<file path="src/rtl/nibble_serial_adder.sv">
// nibble_serial_adder
//   Adds two W-bit operands (W = 4*N_NIBBLES) plus a carry-in by reusing a
//   single 4-bit carry-select adder once per clock. Nibbles are processed
//   LSB first. The result appears N_NIBBLES cycles after start is accepted.
//
// Ports
//   clk    in   system clock, all state updates on its rising edge
//   rst_n  in   synchronous active-low reset
//   start  in   begin an addition (sampled only in IDLE)
//   a, b   in   W-bit operands, latched when start is accepted
//   c_in   in   carry into bit 0, latched when start is accepted
//   sum    out  W-bit result register (completed low nibbles during ADD)
//   c_out  out  carry out of bit W-1 (valid from done onward)
//   ovf    out  two's-complement overflow flag (valid from done onward)
//   busy   out  high while the addition is in progress
//   done   out  one-cycle pulse marking the result valid

// carry_select_adder
//   4-bit adder: the low 2-bit half ripples, the high 2-bit half is computed
//   for both possible carries and the low half's carry picks one.
//   Ports: a, b (4-bit operands), c_in, sum (4-bit), c_out.
module carry_select_adder (
    input  logic [3:0] a,
    input  logic [3:0] b,
    input  logic       c_in,
    output logic [3:0] sum,
    output logic       c_out
);
    logic [2:0] lo;
    logic [2:0] hi_c0;
    logic [2:0] hi_c1;

    assign lo    = {1'b0, a[1:0]} + {1'b0, b[1:0]} + {2'b00, c_in};
    assign hi_c0 = {1'b0, a[3:2]} + {1'b0, b[3:2]};
    assign hi_c1 = {1'b0, a[3:2]} + {1'b0, b[3:2]} + 3'd1;

    assign sum   = {(lo[2] ? hi_c1[1:0] : hi_c0[1:0]), lo[1:0]};
    assign c_out = lo[2] ? hi_c1[2] : hi_c0[2];
endmodule

module nibble_serial_adder #(
    parameter int N_NIBBLES = 4
) (
    input  logic                   clk,
    input  logic                   rst_n,
    input  logic                   start,
    input  logic [4*N_NIBBLES-1:0] a,
    input  logic [4*N_NIBBLES-1:0] b,
    input  logic                   c_in,
    output logic [4*N_NIBBLES-1:0] sum,
    output logic                   c_out,
    output logic                   ovf,
    output logic                   busy,
    output logic                   done
);
    localparam int W     = 4 * N_NIBBLES;
    localparam int IDX_W = (N_NIBBLES > 1) ? $clog2(N_NIBBLES) : 1;

    typedef enum logic [1:0] {
        IDLE,
        ADD,
        DONE
    } state_t;

    state_t           state_reg;
    logic [W-1:0]     a_reg;
    logic [W-1:0]     b_reg;
    logic             carry_reg;
    logic [IDX_W-1:0] idx_reg;
    logic [W-1:0]     sum_reg;
    logic             c_out_reg;
    logic             ovf_reg;
    logic             busy_reg;
    logic             done_reg;

    // Per-nibble views of the latched operands
    logic [3:0] a_nib [N_NIBBLES];
    logic [3:0] b_nib [N_NIBBLES];

    genvar gi;
    generate
        for (gi = 0; gi < N_NIBBLES; gi++) begin : g_nib
            assign a_nib[gi] = a_reg[4*gi +: 4];
            assign b_nib[gi] = b_reg[4*gi +: 4];
        end
    endgenerate

    // Select the nibble pair addressed by idx; explicit compare loop keeps the
    // mux well-defined even when N_NIBBLES is not a power of two.
    logic [3:0] add_a;
    logic [3:0] add_b;
    always_comb begin
        add_a = '0;
        add_b = '0;
        for (int i = 0; i < N_NIBBLES; i++) begin
            if (idx_reg == IDX_W'(i)) begin
                add_a = a_nib[i];
                add_b = b_nib[i];
            end
        end
    end

    logic [3:0] nib_sum;
    logic       nib_carry;

    carry_select_adder u_csa (
        .a     (add_a),
        .b     (add_b),
        .c_in  (carry_reg),
        .sum   (nib_sum),
        .c_out (nib_carry)
    );

    logic last_nibble;
    logic ovf_next;

    assign last_nibble = (idx_reg == IDX_W'(N_NIBBLES - 1));
    // The MSB of the final sum is bit 3 of the nibble being written this cycle.
    assign ovf_next    = (a_reg[W-1] == b_reg[W-1]) && (nib_sum[3] != a_reg[W-1]);

    always_ff @(posedge clk) begin
        if (!rst_n) begin
            state_reg <= IDLE;
            a_reg     <= '0;
            b_reg     <= '0;
            carry_reg <= 1'b0;
            idx_reg   <= '0;
            sum_reg   <= '0;
            c_out_reg <= 1'b0;
            ovf_reg   <= 1'b0;
            busy_reg  <= 1'b0;
            done_reg  <= 1'b0;
        end else begin
            case (state_reg)
                IDLE: begin
                    if (start) begin
                        a_reg     <= a;
                        b_reg     <= b;
                        carry_reg <= c_in;
                        idx_reg   <= '0;
                        sum_reg   <= '0;
                        c_out_reg <= 1'b0;
                        ovf_reg   <= 1'b0;
                        busy_reg  <= 1'b1;
                        state_reg <= ADD;
                    end
                end
                ADD: begin
                    for (int i = 0; i < N_NIBBLES; i++) begin
                        if (idx_reg == IDX_W'(i)) begin
                            sum_reg[4*i +: 4] <= nib_sum;
                        end
                    end
                    carry_reg <= nib_carry;
                    if (last_nibble) begin
                        c_out_reg <= nib_carry;
                        ovf_reg   <= ovf_next;
                        busy_reg  <= 1'b0;
                        done_reg  <= 1'b1;
                        idx_reg   <= '0;
                        state_reg <= DONE;
                    end else begin
                        idx_reg <= idx_reg + 1'b1;
                    end
                end
                DONE: begin
                    done_reg  <= 1'b0;
                    state_reg <= IDLE;
                end
                default: begin
                    state_reg <= IDLE;
                    busy_reg  <= 1'b0;
                    done_reg  <= 1'b0;
                end
            endcase
        end
    end

    assign sum   = sum_reg;
    assign c_out = c_out_reg;
    assign ovf   = ovf_reg;
    assign busy  = busy_reg;
    assign done  = done_reg;
endmodule

</file>
<file path="config.mk">
export PLATFORM = ihp-sg13g2
export DESIGN_NAME = nibble_serial_adder
export DESIGN_NICKNAME = d
export VERILOG_FILES = /design/src/rtl/nibble_serial_adder.sv
export SDC_FILE = /design/constraint.sdc
export NUM_CORES = 1
export LEC_CHECK = 0
export ABC_AREA = 1
export BUFFER_PORTS_ARGS = -buffer_cell sg13g2_buf_2
export CORE_UTILIZATION = 30
export DETAILED_ROUTE_END_ITERATION = 10
export SETUP_SLACK_MARGIN = 0.2
export SYNTH_ARGS = -nofsm -noshare
export SYNTH_HDL_FRONTEND = slang
export SYNTH_HIERARCHICAL = 1
export SYNTH_SLANG_ARGS = --single-unit
</file>
<file path="constraint.sdc">
create_clock -name clk -period 1.4 [get_ports clk]
set_input_delay 0.14 -clock clk [delete_from_list [all_inputs] [get_ports clk]]
set_output_delay 0.14 -clock clk [all_outputs]
set_load 0.05 [all_outputs]
</file>
==> results.toml, run 1 <==
[timing]
final.period_utilization_pct = 108
grt_setup_unrepaired = "yes"
slew_headroom_pct = 88.8
period_minus_slack_ns = 1.51
worst_slew_pin_slew_ns = 0.280
drv_fanout = 1
hold_viol = 0
clock.fmax_mhz = 661
whs_ns = 0.0315
setup_slack_ns = -0.114
maxSlewViolCount = 0
setup_tns_ns = -1.09
finalSetupViolCount = 15
skew_ns = 0.00525

[critical_path]
crit_chain = "nor2_2 -> buf_8 -> a22oi_1 -> nand2_2 -> nor2_2 -> o21ai_1 -> nand2_1 -> nand2_2 -> nand3_1 -> nand2_2 -> nand3_1 -> inv_1 -> nor2_2 -> nor2_2"
cp.required_ns = 1.61
crit_slowest_cell = "dfrbpq_2"
worst_setup_path_start_kind = "flop"
critical-path-top-delay-family = "simple AND/OR/NAND/NOR gates"
critPathKind = "reg2reg"
crit_buf_inv = 2
arrival_ns = 1.72
crit_top_cell = "nor2_2"
worst_setup_path_end_kind = "flop"
crit_fanout = 6
max_stage_delay_ns = 0.21

[synthesis]
netlist_area_um2 = 5220
yosysSeqAreaShare_pct = 53.5
syn_inst = 351
syn_area_per_cell_um2 = 14.9
synth_seq_cells = 57
ys_warn_count = 4
synthDistinctLibCells = 20

[finish]
drive_gt1_share_pct = 21.8
nNetsFinal = 594
area_delta_synth_final_pct = 44.5
regArea_um2 = 2800
multi_input_area_um2 = 2040
n_fill_cell = 1049
layout_common_cells = "buf_2, tiehi, dfrbpq_1"
layout_commonest_cell = "buf_2"
diodes = 0

[clock_tree]
cts.sinks = 57
cts_buffers = 17
path_clk_slew_ns = 0.03
clock_path_buffers = 2
clk_latency_ns = 0.33
cts_tree = "built"
cts-root-buf = "buf_4"
cts-htree-levels = 4

[pwr]
irDropWorstVdd_mv = 10.5
p_leak_nw = 629
cellPowerDensity_nw_per_um2 = 587

[global_route]
gr-usage-all-layers_pct = 5.49
grt_pass1_vias = 2883
grt_antenna_before_repair = 0
grt_pass1_wl_um = 17200
globalRouteOverflowTotal = 0
grt_max_degree = 17

[floorplan]
fp.dieH_um = 167
die_x_um = 167
tap_cells = 0
dieArea_um2 = 27900
initial_core_util_pct = 30.9
io_pins = 56
std_cell_rows = 34
core_um2 = 16900

[detailed_routing]
routedWlPerCell_um = 19.5
drc = 0
drt-initial-drc-count = 95
vias = 2733
totalWireLength_um = 11000
first_pass_iters = 4
avgViaCountPerCell = 4.85
ant_nets = 0

[job]
cap_violations = 0

[run_status]
outcome = "finished with violations"
violations = "fanout limit, setup timing"

[place]
gp_congestion = 0.486
io_buffer_count = 55
detailed_place_hpwl_um = 8430

[hold_path]
hp-class = "in2reg"
logic make-up after synthesis:
family | share of synthesized area, %
flip-flops | 53.5
AND/OR/NAND/NOR | 19.2
AO/OA/AOI/OAI | 16.5
buffers and inverters | 8.69
other | 0.139
XOR/XNOR | 1.95
synthesized netlist by cell type, drive strengths merged:
cell	number	share of area (%)
nand2	59	8.4
dfrbpq	57	54
inv	51	5.4
a21oi	40	7.0
o21ai	37	6.4
nor2	35	5.2
nand3	26	4.5
buf	17	3.3
a22oi	15	3.1
xor2	5	1.4
nor2b	3	0.52
nor3	2	0.35
xnor2	2	0.56
and2	1	0.17
tiehi	1	0.14
where the power goes:
part / internal, mW / total (mW) / switching (mW)
sequential: 2.36 / 2.41 / 0.0508
clock: 0.874 / 1.36 / 0.482
combinational: 0.284 / 0.660 / 0.376
metal layers:
metal	part of all wire [%]	track usage, %	wire length [µm]	up-vias
Metal4	0.59	0	65	0
Metal5	0	0	0	-
Metal1	-	-	-	1549
Metal3	45	9.28	4910	14
Metal2	55	13.1	6000	1170
worst min-delay path, stage by stage:
cell	delay [ns]
buf_2	0.07
a21oi_2	0.07
a21oi_2	0.05
path summary, 6_finish.rpt:
path                                              start                endpoint  slack [ns]  depth (start not counted)
worst min-delay path                               c_in  carry_reg$_SDFFE_PN0P_        0.03                          3
worst max register to register  idx_reg[0]$_SDFFE_PN0P_     sum[3]$_SDFFE_PN0P_       -0.11                         14
worst min register to register     sum[12]$_SDFFE_PN0P_    sum[12]$_SDFFE_PN0P_        0.30                          2
worst max-delay path            idx_reg[0]$_SDFFE_PN0P_     sum[3]$_SDFFE_PN0P_       -0.11                         14
through the flow:
step / util [%] / power (mW) / setup slack [ns] / std cells / area [µm²]
floorplan: - / 2.79 / 0.0267 / 407 / 5640
global placement: 37.9 / 2.97 / -0.0871 / 497 / 6410
detailed placement: 37.9 / 2.98 / -0.153 / 498 / 6410
CTS: 44.2 / 4.44 / -0.0703 / 559 / 7470
global route: 44.6 / 4.62 / -0.220 / 563 / 7540
finish: 44.6 / 4.43 / -0.114 / 563 / 7540
what timing repair did:
action | CTS | global route
endpoints found under the setup margin | 19 | 22
hold endpoints to repair | 30 | 0
pin swaps | 16 | 18
setup buffers | 7 | 4
hold buffers | 30 | 0
resized for setup | 15 | 10
area by class of cell:
cell class | count | area share, %
clock inverters | 7 | 0.505
clock buffers | 17 | 5.20
inverters | 51 | 3.92
multi-input cells | 225 | 27.1
repair buffers | 149 | 20.7
tie cells | 57 | 5.49
flip-flops and latches | 57 | 37.1
No activity file was read; power rests on OpenSTA's default activity.
==> run 2, diff against run 1 <==
Settings changed: ABC_AREA 1 to unset.
==> run 2 against run 1 <==
Net effect: the flow still finishes with violations (fanout limit, setup timing); count of clock-buffer cells in the layout did not move; die area rose by 5.3%; non-clock buffer count up 14; cell count fell by 6.6%; wire length rose by 8.8%; hold slack gained 0.0027 ns; clock skew grew 0.0015 ns; first-iteration DRC count grew 68%; power is 6.8% lower; combinational power fell by 32%; design area rose by 2.5%.
==> results.toml, run 2 <==
[place]
place_area_um2 = 6650
io_buffer_count = 55
detailed_place_hpwl_um = 9230
post-place-ws_ns = -0.128
gp_congestion = 0.497
dp.cells = 463

[clock_tree]
cts.sinks = 57
cts_buffers = 17
clock_path_buffers = 2
clk_latency_ns = 0.33
cts-htree-levels = 4
path_clk_slew_ns = 0.03
cts_tree = "built"
cts-root-buf = "buf_4"

[timing]
drv_fanout = 1
clock.fmax_mhz = 656
setup_slack_ns = -0.124
grt_setup_unrepaired = "yes"
final.period_utilization_pct = 109
maxSlewViolCount = 0
hold_viol = 0
slew_headroom_pct = 91.4
finalSetupViolCount = 13
whs_ns = 0.0342
setup_tns_ns = -0.931
skew_ns = 0.00672
period_minus_slack_ns = 1.52
worst_slew_pin_slew_ns = 0.216

[global_route]
grt_max_degree = 17
gr-usage-all-layers_pct = 5.73
grt_pass1_vias = 3050
globalRouteOverflowTotal = 0
grt_pass1_wl_um = 18900
grt_antenna_before_repair = 0

[floorplan]
dieArea_um2 = 29300
std_cell_rows = 35
tap_cells = 0
io_pins = 56
core_um2 = 18000
initial_core_util_pct = 31.0
fp.dieH_um = 171
die_x_um = 171

[run_status]
outcome = "finished with violations"
violations = "fanout limit, setup timing"

[pwr]
power_mw = 4.13
irDropWorstVdd_mv = 10.8
p_int_mw = 3.38
swShare_pct = 18.0
cellPowerDensity_nw_per_um2 = 534
p_leak_nw = 685
p_clk_share_pct = 33.0
combPwrFrac_pct = 10.9
power_frac_seq_pct = 56.2
p_sw_mw = 0.743

[finish]
layout_common_cells = "buf_2, buf_1, tiehi"
final_cell_count_no_fill = 526
drive_gt1_share_pct = 20.0
area_delta_synth_final_pct = 38.7
layout_commonest_cell = "buf_2"
finalInstanceArea_um2 = 7730
final_core_util_pct = 43.0
nNetsFinal = 557
diodes = 0

[synthesis]
synthDistinctLibCells = 29
synth_seq_cells = 57
yosysMostFrequentCell = "dfrbpq_1"
syn_inst = 313
yosysSeqAreaShare_pct = 50.1
yosys.area.top_type_share_pct = 50.1
synth_flop_cell = "dfrbpq_1"
ys_warn_count = 4
synth.largest_area_cell = "dfrbpq_1"
ys_top_cells_by_area = "dfrbpq_1, o21ai_1, a21oi_1"
ys_top_cells_by_count = "dfrbpq_1, o21ai_1, a21oi_1"
syn_area_per_cell_um2 = 17.8
netlist_area_um2 = 5570

[detailed_routing]
metal2Wirelength_um = 6490
wl_metal3_um = 5290
metal4WireLength_um = 164
drt-initial-drc-count = 160
vias = 2823
routedWlPerCell_um = 22.7
ant_nets = 0
first_pass_iters = 6
drc = 0
totalWireLength_um = 11900
avgViaCountPerCell = 5.37

[critical_path]
worst_setup_path_end_kind = "flop"
crit_fanout = 4
critPathKind = "reg2reg"
crit_chain = "buf_8 -> mux4_1 -> o21ai_1 -> a21o_1 -> a22oi_1 -> xnor2_1 -> nand2b_1 -> o21ai_1 -> a21o_1"
cp.required_ns = 1.62
max_stage_delay_ns = 0.23
reg2reg_to = "ovf$_SDFFE_PN0P_"
crit_buf_inv = 1
critical-path-top-delay-family = "compound AO/OA/AOI/OAI gates"
worst_setup_path_start_kind = "flop"
arrival_ns = 1.74
r2r_slack_ns = -0.12
crit_slowest_cell = "mux4_1"
r2r_cells = 9
regToRegStartpoint = "idx_reg[0]$_SDFFE_PN0P_"

[hold_path]
min_from = "rst_n"
hold_end = "busy$_SDFFE_PN0P_"
hp-class = "in2reg"
min_path_cells = 3

[job]
cap_violations = 0
run 2: what timing repair did:
item | in CTS | in global routing
resized for setup | 11 | 5
setup endpoints to repair | 19 | 22
hold buffers | 31 | 1
hold endpoints to repair | 31 | 1
setup buffers | 5 | 2
pin swaps | 8 | 6
gates cloned | 0 | 0
run 2: worst max-delay path by stage:
stage	cells after the start	slack (ns)	start	end
2_1_floorplan	10	-0.14	idx_reg[0]$_SDFFE_PN0P_	ovf$_SDFFE_PN0P_
3_3_place_gp	9	-0.04	idx_reg[0]$_SDFFE_PN0P_	ovf$_SDFFE_PN0P_
3_5_place_dp	9	-0.13	idx_reg[0]$_SDFFE_PN0P_	ovf$_SDFFE_PN0P_
4_1_cts	9	-0.09	idx_reg[0]$_SDFFE_PN0P_	ovf$_SDFFE_PN0P_
5_1_grt	10	-0.22	idx_reg[0]$_SDFFE_PN0P_	ovf$_SDFFE_PN0P_
6_report	9	-0.12	idx_reg[0]$_SDFFE_PN0P_	ovf$_SDFFE_PN0P_
run 2: routing by layer:
layer	up-vias	share of wire [%]	GRT usage, %
Metal1	1557	-	-
Metal2	1230	54	14.1
Metal3	36	44	9.27
Metal4	0	1.4	0
Metal5	-	0	0
run 2: tightest hold or removal path: cells and delay by family:
family / cells / cell delay, ns
AO/OA/AOI/OAI: 2 / 0.09
buffers and inverters: 1 / 0.10
run 2: layout make-up:
cell class	instances	area [µm²]
Timing Repair Buffer	163	1650
Sequential cell	57	2790
Clock buffer	17	392
Inverter	8	43.5
Multi-Input combinational cell	217	2400
Clock inverter	7	38.1
Fill cell	1107	10200
Tie cell	57	414
run 2: cell families after synthesis:
| logic type | Yosys count | share of synthesized area (%) |
|---|---|---|
| flip-flops | 57 | 50.1 |
| XOR/XNOR | 8 | 2.08 |
| multiplexers | 8 | 5.47 |
| AND/OR/NAND/NOR | 87 | 14.1 |
| buffers and inverters | 38 | 7.72 |
| AO/OA/AOI/OAI | 114 | 20.3 |
| other | 1 | 0.130 |
run 2: power by group through the flow:
stage	registers [mW]	clock network, mW	logic (mW)
floorplan	2.35	0	0.249
global placement	2.34	0	0.360
detailed placement	2.34	0	0.369
CTS	2.32	1.39	0.436
global route	2.32	1.47	0.492
finish	2.32	1.36	0.448
==> run 3, diff against run 2 <==
Settings changed: SKIP_CTS_REPAIR_TIMING set to 1.
==> run 3 against run 2 <==
Net effect: the flow still finishes with violations (fanout limit, setup timing); critical path type unchanged; power fell by 0.29%; design area shrank 0.96%; core utilization fell by 0.41 points; hold slack got worse by 0.030 ns; via count is 1.9% higher; sequential power hardly changed; register-to-register slack lost 0.03 ns; non-clock buffer count is 4 lower; cell count is 0.76% lower; largest power group unchanged; first-iteration DRC count is 21% lower; clock power barely moved; sequential share of layout area rose by 0.35 points.
==> results.toml, run 3 (synthesized netlist as in run 2, its figures left out) <==
[run_status]
outcome = "finished with violations"
violations = "fanout limit, setup timing"

[timing]
setup_slack_ns = -0.157
hold_viol = 0
worst_slew_pin_slew_ns = 0.208
skew_ns = 0.00645
slew_headroom_pct = 91.7
finalSetupViolCount = 12
setup_tns_ns = -1.12
period_minus_slack_ns = 1.56
clock.fmax_mhz = 642
final.period_utilization_pct = 111
grt_setup_unrepaired = "yes"
maxSlewViolCount = 0
drv_fanout = 1

[floorplan]
core_um2 = 18000
dieArea_um2 = 29300
fp.dieH_um = 171
die_x_um = 171
initial_core_util_pct = 31.0
std_cell_rows = 35
io_pins = 56
tap_cells = 0

[hold_path]
hp-class = "in2reg"
min_path_cells = 3

[global_route]
gr-usage-all-layers_pct = 5.52
grt.metal4_usage_pct = 0
grt_most_used_layer = "Metal2"
globalRouteOverflowTotal = 0
grt_pass1_vias = 2916
gr-usage-metal2_pct = 13.4
grt_max_degree = 17
grt_pass1_wl_um = 18000
metal3_usage_pct = 9.14
grt_antenna_before_repair = 0

[clock_tree]
clock_path_buffers = 2
cts_tree = "built"
cts_buffers = 17
cts.sinks = 57
cts-htree-levels = 4
path_clk_slew_ns = 0.03
cts-root-buf = "buf_4"
clk_latency_ns = 0.33

[detailed_routing]
drc = 0
totalWireLength_um = 12000
ant_nets = 0
routedWlPerCell_um = 23.0
drt-initial-drc-count = 126
avgViaCountPerCell = 5.51
vias = 2878
first_pass_iters = 6

[finish]
nNetsFinal = 553
layout_commonest_cell = "buf_2"
n_fill_cell = 1110
finalInstanceArea_um2 = 7660
final_cell_count_no_fill = 522
multi_input_area_um2 = 2380
diodes = 0
drive_gt1_share_pct = 19.5
layout_common_cells = "buf_2, tiehi, buf_1"
area_delta_synth_final_pct = 37.4
regArea_um2 = 2790

[place]
place_area_um2 = 6650
dp.cells = 463
gp_congestion = 0.497
io_buffer_count = 55
detailed_place_hpwl_um = 9230

[critical_path]
cp.required_ns = 1.62
critPathKind = "reg2reg"
arrival_ns = 1.78
r2r_slack_ns = -0.16
r2r_cells = 9
crit_fanout = 4
worst_setup_path_end_kind = "flop"
worst_setup_path_start_kind = "flop"

[pwr]
power_mw = 4.12
irDropWorstVdd_mv = 10.8
cellPowerDensity_nw_per_um2 = 538
p_leak_nw = 688

[job]
cap_violations = 0
## run 3: cell count changes in the layout (fill, tap and decap cells not counted)
cell / previous run / this run
buf_1: 59 / 57
dlygate4sd3_1: 32 / 30
nand2_1: 17 / 19
nand2_2: 2 / 0
buf_4: 1 / 2
buf_8: 19 / 18
nor4_1: 0 / 1
nor4_2: 4 / 3
## run 3: cell type report
cell class	count	share of cell area (%)
Clock inverter	7	0.498
Inverter	8	0.569
Clock buffer	17	5.12
Sequential cell	57	36.5
Multi-Input combinational cell	217	31.1
Tie cell	57	5.40
Timing Repair Buffer	159	20.8
## run 3: per-stage QoR
step	util [%]	setup slack, ns	hold WS [ns]
after floorplan	-	-0.135	0.249
after global placement	37.0	-0.0445	0.283
after detailed placement	37.0	-0.128	0.285
after CTS	39.4	-0.137	-0.0313
after global routing	42.6	-0.239	0.00262
final	42.6	-0.157	0.00413
## run 3: layer usage
metal   routed length [µm]  vias up  part of all wire (%)
Metal5                   0        -                     0
Metal1                   -     1549                     -
Metal3                5300       61                    44
Metal4                 350        0                   2.9
Metal2                6330     1268                    53
## run 3: power by group
group	total, mW	internal (mW)	switching (mW)
Sequential	2.32	2.29	0.0300
Clock	1.36	0.874	0.487
Combinational	0.436	0.214	0.222
## run 3: final timing paths
kind	start	end
min	a[6]	a_reg[6]$_SDFFE_PN0P_
min reg2reg	done$_SDFFE_PN0P_	done$_SDFFE_PN0P_
max	idx_reg[0]$_SDFFE_PN0P_	ovf$_SDFFE_PN0P_
max reg2reg	idx_reg[0]$_SDFFE_PN0P_	ovf$_SDFFE_PN0P_
## run 3: worst max-delay path, cell delays in order (launching register included)
cell,delay [ns]
dfrbpq_2,0.19
buf_8,0.08
mux4_1,0.26
o21ai_1,0.19
a21o_1,0.16
a22oi_1,0.07
xnor2_1,0.17
nand2b_1,0.10
o21ai_1,0.11
a21o_1,0.12
